--- src/rtl/pipe_step_ctrl_if.sv ---
// Control/status bundle between the pipeline stepping controller and its host.
// Host drives mode, step, resume and breakpoint setup; controller returns enable and status.
interface pipe_step_ctrl_if #(
    parameter int DIV_W  = 26,
    parameter int ADDR_W = 32,
    parameter int NUM_BP = 2
) ();
    logic [1:0]             Mode;
    logic [DIV_W-1:0]       DivSel;
    logic                   StepBtn;
    logic                   Resume;
    logic [ADDR_W-1:0]      PC;
    logic [NUM_BP-1:0]      BpEn;
    logic [NUM_BP*ADDR_W-1:0] BpAddr;
    logic                   StageEn;
    logic                   Halted;
    logic [NUM_BP-1:0]      BpHit;
    logic [31:0]            CycleCount;

    modport master (
        output Mode, DivSel, StepBtn, Resume, PC, BpEn, BpAddr,
        input  StageEn, Halted, BpHit, CycleCount
    );

    modport slave (
        input  Mode, DivSel, StepBtn, Resume, PC, BpEn, BpAddr,
        output StageEn, Halted, BpHit, CycleCount
    );
endinterface

--- src/rtl/pipe_step_ctrl.sv ---
// Pipeline advance-enable generator: hold / free-run / divided / single-step with PC breakpoints.
// Latency: StageEn is registered, one cycle after the issue decision; step button adds 2 sync flops.
// Backpressure: none; breakpoints suppress issue and park in BREAK until Resume.
module pipe_step_ctrl #(
    parameter int          DIV_W         = 26,
    parameter int          ADDR_W        = 32,
    parameter int          NUM_BP        = 2,
    parameter logic [31:0] CNT_RESET_VAL = 32'd0
) (
    input  logic            Clk,
    input  logic            Rst,
    pipe_step_ctrl_if.slave bus
);

    localparam logic [1:0] MODE_HOLD = 2'b00;
    localparam logic [1:0] MODE_FREE = 2'b01;
    localparam logic [1:0] MODE_DIV  = 2'b10;
    localparam logic [1:0] MODE_STEP = 2'b11;

    typedef enum logic {
        ST_RUN   = 1'b0,
        ST_BREAK = 1'b1
    } state_t;

    state_t             state;
    logic [1:0]         mode_q;
    logic [DIV_W-1:0]   div_cnt;
    logic               sync1;
    logic               sync2;
    logic               step_prev;
    logic               skip;
    logic               stage_en;
    logic               halted;
    logic [NUM_BP-1:0]  bp_hit;
    logic [31:0]        cycle_count;

    logic               mode_chg;
    logic               step_edge;
    logic               due;
    logic               bp_mode;
    logic               bp_stop;
    logic               issue;
    logic [NUM_BP-1:0]  bp_match;

    assign mode_chg  = (bus.Mode != mode_q);
    assign step_edge = sync2 & ~step_prev;

    always_comb begin
        bp_match = '0;
        for (int i = 0; i < NUM_BP; i++) begin
            bp_match[i] = bus.BpEn[i] && (bus.PC == bus.BpAddr[i*ADDR_W +: ADDR_W]);
        end
    end

    always_comb begin
        due     = 1'b0;
        bp_mode = 1'b0;
        case (bus.Mode)
            MODE_FREE: begin
                due     = 1'b1;
                bp_mode = 1'b1;
            end
            MODE_DIV: begin
                due     = (div_cnt >= bus.DivSel);
                bp_mode = 1'b1;
            end
            MODE_STEP: due = step_edge;
            default:   due = 1'b0;
        endcase
    end

    // A mode change in the same cycle outranks both issue and breakpoint entry.
    assign bp_stop = due && bp_mode && (|bp_match) && !skip && (state == ST_RUN) && !mode_chg;
    assign issue   = due && (state == ST_RUN) && !mode_chg && !bp_stop;

    always_ff @(posedge Clk or negedge Rst) begin
        if (!Rst) begin
            state       <= ST_RUN;
            mode_q      <= MODE_HOLD;
            div_cnt     <= '0;
            sync1       <= 1'b0;
            sync2       <= 1'b0;
            step_prev   <= 1'b0;
            skip        <= 1'b0;
            stage_en    <= 1'b0;
            halted      <= 1'b0;
            bp_hit      <= '0;
            cycle_count <= CNT_RESET_VAL;
        end else begin
            mode_q    <= bus.Mode;
            sync1     <= bus.StepBtn;
            sync2     <= sync1;
            step_prev <= mode_chg ? 1'b0 : sync2;
            stage_en  <= issue;
            halted    <= (state == ST_BREAK) || (bus.Mode == MODE_HOLD);

            if (mode_chg || (bus.Mode != MODE_DIV) || (state == ST_BREAK)) begin
                div_cnt <= '0;
            end else if (due) begin
                div_cnt <= '0;
            end else begin
                div_cnt <= div_cnt + DIV_W'(1);
            end

            case (state)
                ST_RUN:   if (bp_stop) state <= ST_BREAK;
                ST_BREAK: if (bus.Resume) state <= ST_RUN;
                default:  state <= ST_RUN;
            endcase

            // Skip lets the instruction sitting on a breakpoint go through once after Resume.
            if (mode_chg) begin
                skip <= 1'b0;
            end else if ((state == ST_BREAK) && bus.Resume) begin
                skip <= 1'b1;
            end else if (issue) begin
                skip <= 1'b0;
            end

            bp_hit <= (bus.Resume ? '0 : bp_hit) | (bp_stop ? bp_match : '0);

            if (issue && (cycle_count != 32'hFFFF_FFFF)) begin
                cycle_count <= cycle_count + 32'd1;
            end
        end
    end

    assign bus.StageEn    = stage_en;
    assign bus.Halted     = halted;
    assign bus.BpHit      = bp_hit;
    assign bus.CycleCount = cycle_count;

endmodule

--- src/flat_wrapper.sv ---
// flat-port wrapper written by rule: the top's interface ports become plain ports
module pipe_step_ctrl_flat 
#(
    parameter int          DIV_W         = 26,
    parameter int          ADDR_W        = 32,
    parameter int          NUM_BP        = 2,
    parameter logic [31:0] CNT_RESET_VAL = 32'd0
)
  (Clk, Rst, bus_Mode, bus_DivSel, bus_StepBtn, bus_Resume, bus_PC, bus_BpEn, bus_BpAddr, bus_StageEn, bus_Halted, bus_BpHit, bus_CycleCount);
  pipe_step_ctrl_if #(.DIV_W(DIV_W), .ADDR_W(ADDR_W), .NUM_BP(NUM_BP)) bus_i ();
  input  logic Clk;
  input  logic Rst;
  input wire logic [$bits(bus_i.Mode)-1:0] bus_Mode;
  input wire logic [$bits(bus_i.DivSel)-1:0] bus_DivSel;
  input wire logic [$bits(bus_i.StepBtn)-1:0] bus_StepBtn;
  input wire logic [$bits(bus_i.Resume)-1:0] bus_Resume;
  input wire logic [$bits(bus_i.PC)-1:0] bus_PC;
  input wire logic [$bits(bus_i.BpEn)-1:0] bus_BpEn;
  input wire logic [$bits(bus_i.BpAddr)-1:0] bus_BpAddr;
  output wire logic [$bits(bus_i.StageEn)-1:0] bus_StageEn;
  output wire logic [$bits(bus_i.Halted)-1:0] bus_Halted;
  output wire logic [$bits(bus_i.BpHit)-1:0] bus_BpHit;
  output wire logic [$bits(bus_i.CycleCount)-1:0] bus_CycleCount;
  assign bus_i.Mode = bus_Mode;
  assign bus_i.DivSel = bus_DivSel;
  assign bus_i.StepBtn = bus_StepBtn;
  assign bus_i.Resume = bus_Resume;
  assign bus_i.PC = bus_PC;
  assign bus_i.BpEn = bus_BpEn;
  assign bus_i.BpAddr = bus_BpAddr;
  assign bus_StageEn = bus_i.StageEn;
  assign bus_Halted = bus_i.Halted;
  assign bus_BpHit = bus_i.BpHit;
  assign bus_CycleCount = bus_i.CycleCount;
  pipe_step_ctrl #(.DIV_W(DIV_W), .ADDR_W(ADDR_W), .NUM_BP(NUM_BP), .CNT_RESET_VAL(CNT_RESET_VAL)) u_core (.Clk(Clk), .Rst(Rst), .bus(bus_i));
endmodule
--- config.mk ---
export PLATFORM = ihp-sg13g2
export DESIGN_NAME = pipe_step_ctrl_flat
export DESIGN_NICKNAME = d
export VERILOG_FILES = /design/src/rtl/pipe_step_ctrl_if.sv /design/src/rtl/pipe_step_ctrl.sv /design/src/flat_wrapper.sv
export SDC_FILE = /design/constraint.sdc
export NUM_CORES = 1
export LEC_CHECK = 0
export ABC_CLOCK_PERIOD_IN_PS = 1600
export BUFFER_PORTS_ARGS = -buffer_cell sg13g2_buf_4
export CAP_MARGIN = 20
export CELL_PAD_IN_SITES_DETAIL_PLACEMENT = 0
export CELL_PAD_IN_SITES_GLOBAL_PLACEMENT = 1
export CORE_MARGIN = 24
export CORE_UTILIZATION = 30
export DETAILED_ROUTE_END_ITERATION = 7
export PLACE_DENSITY_LB_ADDON = 0.25
export SLEW_MARGIN = 20
export SYNTH_ARGS = -nofsm -noshare
export SYNTH_HDL_FRONTEND = slang
export SYNTH_SLANG_ARGS = --single-unit
--- constraint.sdc ---
create_clock -name Clk -period 1.6 [get_ports Clk]
set_input_delay 0.32 -clock Clk [delete_from_list [all_inputs] [get_ports Clk]]
set_output_delay 0.32 -clock Clk [all_outputs]
set_load 0.01 [all_outputs]
==> results of run 1 <==
path summary, 6_finish.rpt:
kind / startpoint / to / cells past startpoint
max: u_core.div_cnt[19] / u_core.bus.CycleCount[21] / 13
min reg2reg: u_core.sync1 / u_core.sync2 / 0
max reg2reg: u_core.div_cnt[19] / u_core.bus.CycleCount[21] / 13
min: bus_StepBtn / u_core.sync1 / 1
max in group asynchronous: Rst / u_core.bus.CycleCount[20] / 3
min in group asynchronous: Rst / u_core.div_cnt[14] / 1
layer usage:
metal / wire [um] / global-route usage [%] / up-vias
Metal5: 0 / 0 / -
Metal4: 469 / 0 / 0
Metal3: 11970 / 12.12 / 67
Metal2: 13010 / 16.83 / 2278
Metal1: - / - / 2719
stage by stage:
stage          total power, uW  hold slack, ns  cells
6_report                  5293          0.1205    946
5_1_grt                   5468         0.09770    946
4_1_cts                   5307          0.1099    938
3_5_place_dp              3104          0.1873    902
3_3_place_gp              3093          0.1865    902
2_1_floorplan             2639          0.1836    543
layout by cell type (no fill, tap or decap), types with 17 or more instances in the layout:
| cell | n |
|---|---|
| buf_1 | 192 |
| buf_4 | 168 |
| nand3_1 | 18 |
| buf_16 | 21 |
| xor2_1 | 38 |
| buf_2 | 18 |
| nand4_1 | 40 |
| nand2_1 | 24 |
| dfrbpq_1 | 63 |
| nor2_1 | 29 |
| xnor2_1 | 92 |
| nor2_2 | 18 |
| nor2b_1 | 24 |
| inv_1 | 40 |
| o21ai_1 | 17 |
| nand2b_1 | 21 |
logic make-up (layout without fill, tap and decap cells):
group                     count (synthesis)  in the layout
muxes                                     1              1
and+or+nand+nor                         250            250
DFF                                      69             69
xor gates and xnor gates                130            130
AOI/OAI and AO/OA                        43             43
buffers and inverters                    50            453
state kept, by name, indices dropped and copies added, names as in the netlist:
| name | flops |
|---|---|
| u_core.bus.BpHit | 2 |
| u_core.state | 1 |
| u_core.bus.Halted | 1 |
| u_core.div_cnt | 26 |
| u_core.bus.CycleCount | 32 |
| u_core.step_prev | 1 |
| u_core.bus.StageEn | 1 |
| u_core.skip | 1 |
| u_core.sync2 | 1 |
| u_core.mode_q | 2 |
| u_core.sync1 | 1 |
power by group:
| part | switching (uW) | total [uW] | internal (uW) |
|---|---|---|---|
| Clock | 651 | 2170 | 1510 |
| Sequential | 13.4 | 2390 | 2380 |
| Combinational | 323 | 735 | 413 |
| Total | 987 | 5290 | 4300 |
critical path, cell delays in order (launching register included):
cell      delay, ns
dfrbpq_2       0.20
xnor2_1        0.10
nand4_1        0.14
buf_2          0.12
nor2_2         0.05
nand4_1        0.10
a221oi_1       0.11
buf_2          0.11
o21ai_1        0.06
buf_2          0.11
buf_8          0.10
buf_8          0.08
nor4_2         0.18
xor2_1         0.14
final cells by class:
type	count	area share, %
clock buffers	17	5.402
multi-input cells	424	36.06
inverters	30	1.190
clock inverters	11	0.4316
repair buffers	395	32.47
flip-flops and latches	69	24.44
synth_stat cells (all sizes together):
| library cell | n | area share (%) |
|---|---|---|
| and3 | 3 | 0.45 |
| and2 | 12 | 1.3 |
| a221oi | 6 | 1.0 |
| or2 | 4 | 0.43 |
| inv | 30 | 1.9 |
| nand3b | 2 | 0.30 |
| xnor2 | 92 | 16 |
| o21ai | 17 | 1.8 |
| nor3 | 18 | 1.9 |
| buf | 20 | 2.8 |
| a22oi | 3 | 0.38 |
| nand3 | 18 | 1.9 |
| nand2b | 21 | 2.2 |
| or3 | 1 | 0.17 |
| nor2b | 25 | 2.7 |
| xor2 | 38 | 6.5 |
| a21o | 5 | 0.75 |
| a21oi | 12 | 1.3 |
| and4 | 7 | 1.2 |
| nand4 | 40 | 5.1 |
| mux2 | 1 | 0.21 |
| nor4 | 27 | 3.7 |
| nor2 | 47 | 4.0 |
| or4 | 1 | 0.17 |
| nand2 | 24 | 2.1 |
| dfrbpq | 69 | 40 |
what timing repair did:
action | 4_1_cts | 5_1_grt
pin swaps | 17 | 30
resized for setup | 27 | 53
setup buffers | 9 | 14
hold buffers | 0 | 0
endpoints found under the hold margin | 0 | 0
setup endpoints to repair | 58 | 63
==> summary.txt, run 1 <==
final design utilization - 50.80%
Worst Max-Slew Pin Slew - 0.2401 ns
Critical Path Sink Type - flip-flop
largest family of logic cells by synthesized area - simple AND/OR/NAND/NOR gates
synth warn - 1
Finish-stage setup viols - 44
die footprint - 46750 sq um
VDD IR max - 50.49 mV
hpwl dp - 21620 um
CTS Root Cell - buf_8
Distinct cells, synth - 32
Worst-path clk slew - 0.03 ns
Ports - 166
multi-input logic area - 5002 sq um
synthesized instance count - 543
XOR/XNOR Fraction of Synth Area - 22.23%
critical path startpoint category - flip-flop
Vias - 5064
Synth Register Bits - 69
GRT Total Usage - 7.122%
minimum clock period - 1.701 ns
leakage - 0.9409 uW
Worst Path Arrival - 1.87 ns
Worst Slack Setup Final - -0.1012 ns
Row Count - 43
number of fill cells - 1604
post-DR wirelength/cell - 26.90 um
TritonCTS clock tree - done
sequential share of the synthesized area - 39.82%
Placed Instance Area - 12330 sq um
initial drt markers - 256
vias in the first global route - 5377
Initial Util - 31.09%
Place WS - -0.3690 ns
normalized max-slew margin - 90.43%
H-Tree Depth - 4
failing checks - max-fanout violations, negative setup slack
Tapcells - 0
syn nets - 673
complex-gate fraction of the synthesized area - 5.320%
die width - 216.2 um
status - complete, but fails checks
Mapped Area - 8490 sq um
Final #Nets - 1067
CTS Buffer Depth - 2
global-route wire length before repair - 37930 um
Layout area overhead - 63.41%
Layout Skew - 0.006774 ns
Final Hold Vio Count - 0
max-fanout violation count - 1
Slew Viols, Final - 0
initial antenna violation count - 0
Die H - 216.2 um
CTS Buf Count - 17
mux cell area share after synthesis - 0.2137%
number of routed nets with antenna violations - 0
Worst Path Max Fanout - 6
n_diodes - 0
worst min-delay path class - in2reg
simple-gate area share of the yosys netlist - 27.68%
RSZ-0062 raised after global routing - yes
Port Buf Inserts - 165
# clock sinks - 69
Design Area, Final - 13870 sq um
WP data required - 1.77 ns
Mean Syn Cell Area - 15.63 sq um
DR pass1 iterations - 4
fmax - 587.8 MHz
via density per instance - 5.353
fraction of layout instances using a drive strength above 1 - 29.07%
Reg2Reg Setup Slack - -0.10 ns
largest net degree at the start of global routing - 17
GRT overflow - 0
RD Place Congestion - 0.6260
maxcap violations - 0
Storage cell area - 3391 sq um
Clock Latency Late Sink - 0.29 ns
final wirelength - 25450 um
core area - 27310 sq um
part of the cycle the worst path needs - 106.3%
P per Cell Area - 381.5 nW/um^2
Remaining DRCs - 0
total negative setup slack - -1.537 ns
Crit Path Class - reg2reg
Power figures use the tool's default switching activity.
==> run 2, diff against run 1 <==
ABC_AREA = 1   (was not set)
==> run 2 against run 1 <==
The run still ends with max-fanout violations, negative setup slack unresolved. Highest routed layer unchanged. Die area up 3.9%. Critical endpoint is now u_core.bus.CycleCount[4]. Critical path depth up 21. Final cell count up 26%.
==> summary.txt, run 2 <==
status - complete, but fails checks
failing checks - max-fanout violations, negative setup slack
cell mode on critical path - buf_1
minimum clock period - 2.468 ns
Clock Latency Late Sink - 0.29 ns
Pwr Total - 5348 uW
Die H - 220.4 um
P per Cell Area - 355.4 nW/um^2
sequential share of the synthesized area - 37.93%
WL Metal3 - 11830 um
Row Count - 44
die footprint - 48560 sq um
Final #Nets - 1309
Tapcells - 0
Distinct cells, synth - 29
final design utilization - 52.50%
Finished Layout Cells - 1192
Placed Instances - 1022
GRT Total Usage - 7.474%
Final Hold Vio Count - 0
largest net degree at the start of global routing - 17
worst min-delay path class - in2reg
Worst Path Arrival - 2.65 ns
Slowest cell on crit path - dfrbpq_2
hpwl dp - 21130 um
Mapped Area - 8912 sq um
RD Place Congestion - 0.6093
CTS Buf Count - 17
mux cell area share after synthesis - 0%
critical path startpoint category - flip-flop
Port Buf Inserts - 165
CTS Buffer Depth - 2
Yosys top cell by area - dfrbpq_1
Vias - 5838
die width - 220.4 um
Finish-stage setup viols - 61
initial drt markers - 244
core area - 28660 sq um
Layout area overhead - 68.83%
Slew Viols, Final - 0
maxcap violations - 0
Ports - 166
DRT Metal2 WL - 14790 um
most numerous cell in the Yosys netlist - inv_1
syn nets - 797
fraction of layout instances using a drive strength above 1 - 35.57%
Worst Max-Slew Pin Slew - 0.2980 ns
DR pass1 iterations - 4
ranking of synthesized cells by area - dfrbpq_1, nand2_2, inv_1
Crit Path Class - reg2reg
synth warn - 1
H-Tree Depth - 4
Mean Syn Cell Area - 13.36 sq um
Remaining DRCs - 0
simple-gate area share of the yosys netlist - 38.72%
r2r worst-path depth - 34
part of the cycle the worst path needs - 154.2%
synthesized instance count - 667
max reg flops - 32
Worst Path Buf+Inv - 28
fmax - 405.2 MHz
Metal4 WL - 479 um
CP peak stage delay - 0.19 ns
Worst Path Max Fanout - 2
total negative setup slack - -34.86 ns
Layout Skew - 0.005433 ns
global-route wire length before repair - 41330 um
Synth Register Bits - 69
initial antenna violation count - 0
normalized max-slew margin - 88.11%
Worst-path clk slew - 0.03 ns
VDD IR max - 11.78 mV
RSZ-0062 raised after global routing - yes
WP data required - 1.78 ns
top post-synthesis cells by count - inv_1, nand2_2, nor2_1
via density per instance - 4.898
top cell type's share of synthesized area - 37.93%
Post-CTS Hold Fix Bufs - 0
Initial Util - 31.10%
max-fanout violation count - 1
XOR/XNOR Fraction of Synth Area - 7.492%
leakage - 0.9597 uW
most common cell after layout, fill and taps aside - buf_1
n_diodes - 0
Worst Slack Setup Final - -0.8680 ns
# clock sinks - 69
number of routed nets with antenna violations - 0
Post-synth top flop - dfrbpq_1
final wirelength - 27110 um
GRT overflow - 0
CTS Root Cell - buf_8
Critical Path Stages - 34
Critical Path Sink Type - flip-flop
hold depth - 1
vias in the first global route - 6220
largest family of logic cells by synthesized area - simple AND/OR/NAND/NOR gates
TritonCTS clock tree - done
commonest non-fill, non-tap cells in the layout - buf_1, buf_4, nand2_2
delay-heaviest family, CP - buffers and inverters
post-DR wirelength/cell - 22.74 um
complex-gate fraction of the synthesized area - 6.691%
[run 2: final timing paths]
check | to | slack [ns] | startpoint
min in group asynchronous | u_core.bus.CycleCount[28] | 0.25 | Rst
max in group asynchronous | u_core.bus.CycleCount[18] | 0.88 | Rst
setup / recovery | u_core.bus.CycleCount[4] | -0.87 | u_core.bus.CycleCount[0]
hold / removal | u_core.sync1 | 0.12 | bus_StepBtn
hold reg to reg | u_core.sync2 | 0.20 | u_core.sync1
setup reg to reg | u_core.bus.CycleCount[4] | -0.87 | u_core.bus.CycleCount[0]
[run 2: repair_timing]
action | in CTS | in global routing
endpoints found under the setup margin | 63 | 63
setup buffers | 178 | 26
pin swaps | 16 | 32
hold endpoints to repair | 0 | 0
gates resized for setup | 33 | 43
[run 2: kinds of logic (layout without fill, tap and decap cells)]
logic type                Yosys count  after routing
DFF                                69             69
AOI/OAI and AO/OA                  59             59
xor gates and xnor gates           46             46
and+or+nand+nor                   369            369
buffers and inverters             124            649
[run 2: area by class of cell]
cell class	count	area (sq um)
Clock buffer	21	778.4
Clock inverter	11	59.88
Fill cell	1695	13610
Inverter	113	636.9
Multi-Input combinational cell	474	5046
Sequential cell	69	3395
Timing Repair Buffer	504	5131
[run 2: metal layers]
layer / global-route usage (%) / vias up / part of all wire [%]
Metal2: 18.61 / 2547 / 55
Metal1: - / 3218 / -
Metal5: 0 / - / 0
Metal3: 11.72 / 73 / 44
Metal4: 0.3368 / 0 / 1.8
[run 2: per-stage QoR]
stage          hold WS, ns  setup slack (ns)  cell area, sq um
6_report            0.1204           -0.8680             15050
5_1_grt            0.09589            -1.074             15050
4_1_cts             0.1036           -0.7630             14970
3_5_place_dp        0.1924           -0.7808             12880
3_3_place_gp        0.1875           -0.7791             12880
2_1_floorplan       0.1836           -0.6206              9174
[run 2: report_power, final]
group | internal, uW | switching [uW] | total, uW
sequential | 2410 | 17.2 | 2430
clock | 1540 | 649 | 2190
combinational | 404 | 320 | 724
==> run 3, diff against run 2 <==
ABC_CLOCK_PERIOD_IN_PS = 2700   (was 1600)
clock period = 2.7 ns   (was 1.6 ns; I/O delays follow)
==> run 3 against run 2 <==
The run ends with max-fanout violations unresolved. Worst hold slack better by 0.071 ns. Setup slack improved by 0.95 ns. Clock skew grew 0.015 ns. Critical path type unchanged.
==> summary.txt, run 3 (same netlist as run 2, synthesis figures left out) <==
VDD IR max - 6.555 mV
Pwr Total - 3104 uW
Worst-path clk slew - 0.03 ns
fraction of layout instances using a drive strength above 1 - 34.45%
worst hold start - u_core.sync1
max reg flops - 32
CTS Buf Count - 17
leakage - 1.090 uW
minimum clock period - 2.615 ns
CP peak stage delay - 0.19 ns
core area - 28660 sq um
Finished Layout Cells - 923
commonest non-fill, non-tap cells in the layout - buf_4, inv_1, nand2_2
Remaining DRCs - 0
Ports - 166
status - complete, but fails checks
worst min-delay path class - reg2reg
die footprint - 48560 sq um
Top Metal Used - Metal4
worst reg2reg startpoint - u_core.bus.CycleCount[1]
CTS Buffer Depth - 2
P per Cell Area - 246.0 nW/um^2
Worst Path Max Fanout - 2
post-DR wirelength/cell - 26.11 um
fmax - 382.5 MHz
GRT Total Usage - 6.649%
RD Place Congestion - 0.6226
Final #Nets - 1044
WL Metal3 - 9794 um
multi-input logic area - 4719 sq um
vias in the first global route - 5134
Die H - 220.4 um
WP data required - 2.88 ns
CTS Root Cell - buf_8
cell mode on critical path - buf_1
initial antenna violation count - 0
final wirelength - 24100 um
number of routed nets with antenna violations - 0
number of fill cells - 1781
Post-CTS Hold Fix Bufs - 0
Clock Latency Late Sink - 0.31 ns
via density per instance - 5.320
# clock sinks - 69
Critical Path Sink Type - flip-flop
H-Tree Depth - 4
Tapcells - 0
GRT overflow - 0
failing checks - max-fanout violations
Layout area overhead - 41.57%
Slew Viols, Final - 0
global-route wire length before repair - 35990 um
Worst Path Arrival - 2.79 ns
critical path startpoint category - flip-flop
Vias - 4910
most common cell after layout, fill and taps aside - buf_4
Storage cell area - 3380 sq um
max-fanout violation count - 1
TritonCTS clock tree - done
CP startpoint - u_core.bus.CycleCount[1]
Worst Max-Slew Pin Slew - 0.2557 ns
Layout Skew - 0.02039 ns
Hold WS - 0.1917 ns
die width - 220.4 um
Placed Instances - 855
Port Buf Inserts - 165
DRT Metal2 WL - 14070 um
largest net degree at the start of global routing - 17
initial drt markers - 176
Slowest cell on crit path - dfrbpq_1
RSZ-0062 raised after global routing - yes
hpwl dp - 20430 um
Metal4 WL - 237 um
part of the cycle the worst path needs - 96.84%
Initial Util - 31.10%
Row Count - 44
DR pass1 iterations - 4
n_diodes - 0
Crit Path Class - reg2reg
Finish-stage setup viols - 0
normalized max-slew margin - 89.80%
maxcap violations - 0
Final Hold Vio Count - 0
==> run 3: worst paths after layout <==
kind	slack [ns]	cells past startpoint	to
max in group asynchronous	1.51	4	u_core.div_cnt[1]
worst max register to register	0.09	30	u_core.bus.CycleCount[13]
worst max-delay path	0.09	30	u_core.bus.CycleCount[13]
min in group asynchronous	0.44	1	u_core.div_cnt[14]
worst min-delay path	0.19	0	u_core.sync2
worst min register to register	0.19	0	u_core.sync2
==> run 3: report_power, final <==
part / total (uW) / switching (uW) / internal [uW]
Sequential: 1440 / 11.1 / 1430
Combinational: 395 / 180 / 215
Clock: 1270 / 373 / 899
Total: 3100 / 563 / 2540
==> run 3: what timing repair did <==
| action | CTS | global route |
|---|---|---|
| setup buffers | 0 | 41 |
| resized for setup | 0 | 13 |
| endpoints found under the hold margin | 0 | 0 |
| setup endpoints to repair | 0 | 33 |
==> run 3: critical path: cells and delay by family (launching register included) <==
family | cells | cell delay [ns]
buffers and inverters | 22 | 1.52
DFF | 1 | 0.19
xor gates and xnor gates | 1 | 0.10
and+or+nand+nor | 7 | 0.67
==> run 3: area by class of cell <==
class,instances,share of cell area (%)
Multi-Input combinational cell,474,37.40
Sequential cell,69,26.79
Inverter,113,4.889
Clock buffer,17,5.939
Clock inverter,11,0.4745
Timing Repair Buffer,239,24.50
==> run 3: stage by stage <==
step / util (%) / cell area (sq um) / TNS, ns / setup slack (ns)
after floorplan: - / 8912 / 0 / 0.4301
after global placement: 39.72 / 11380 / 0 / 0.1496
after detailed placement: 39.72 / 11380 / 0 / 0.1278
after CTS: 42.54 / 12190 / 0 / 0.1067
after global routing: 44.02 / 12620 / -1.813 / -0.1213
final: 44.02 / 12620 / 0 / 0.08536
==> run 3: per-layer routing <==
layer	GRT usage (%)	vias up
Metal4	0	0
Metal3	9.780	51
Metal1	-	2677
Metal2	17.69	2182
Metal5	0	-
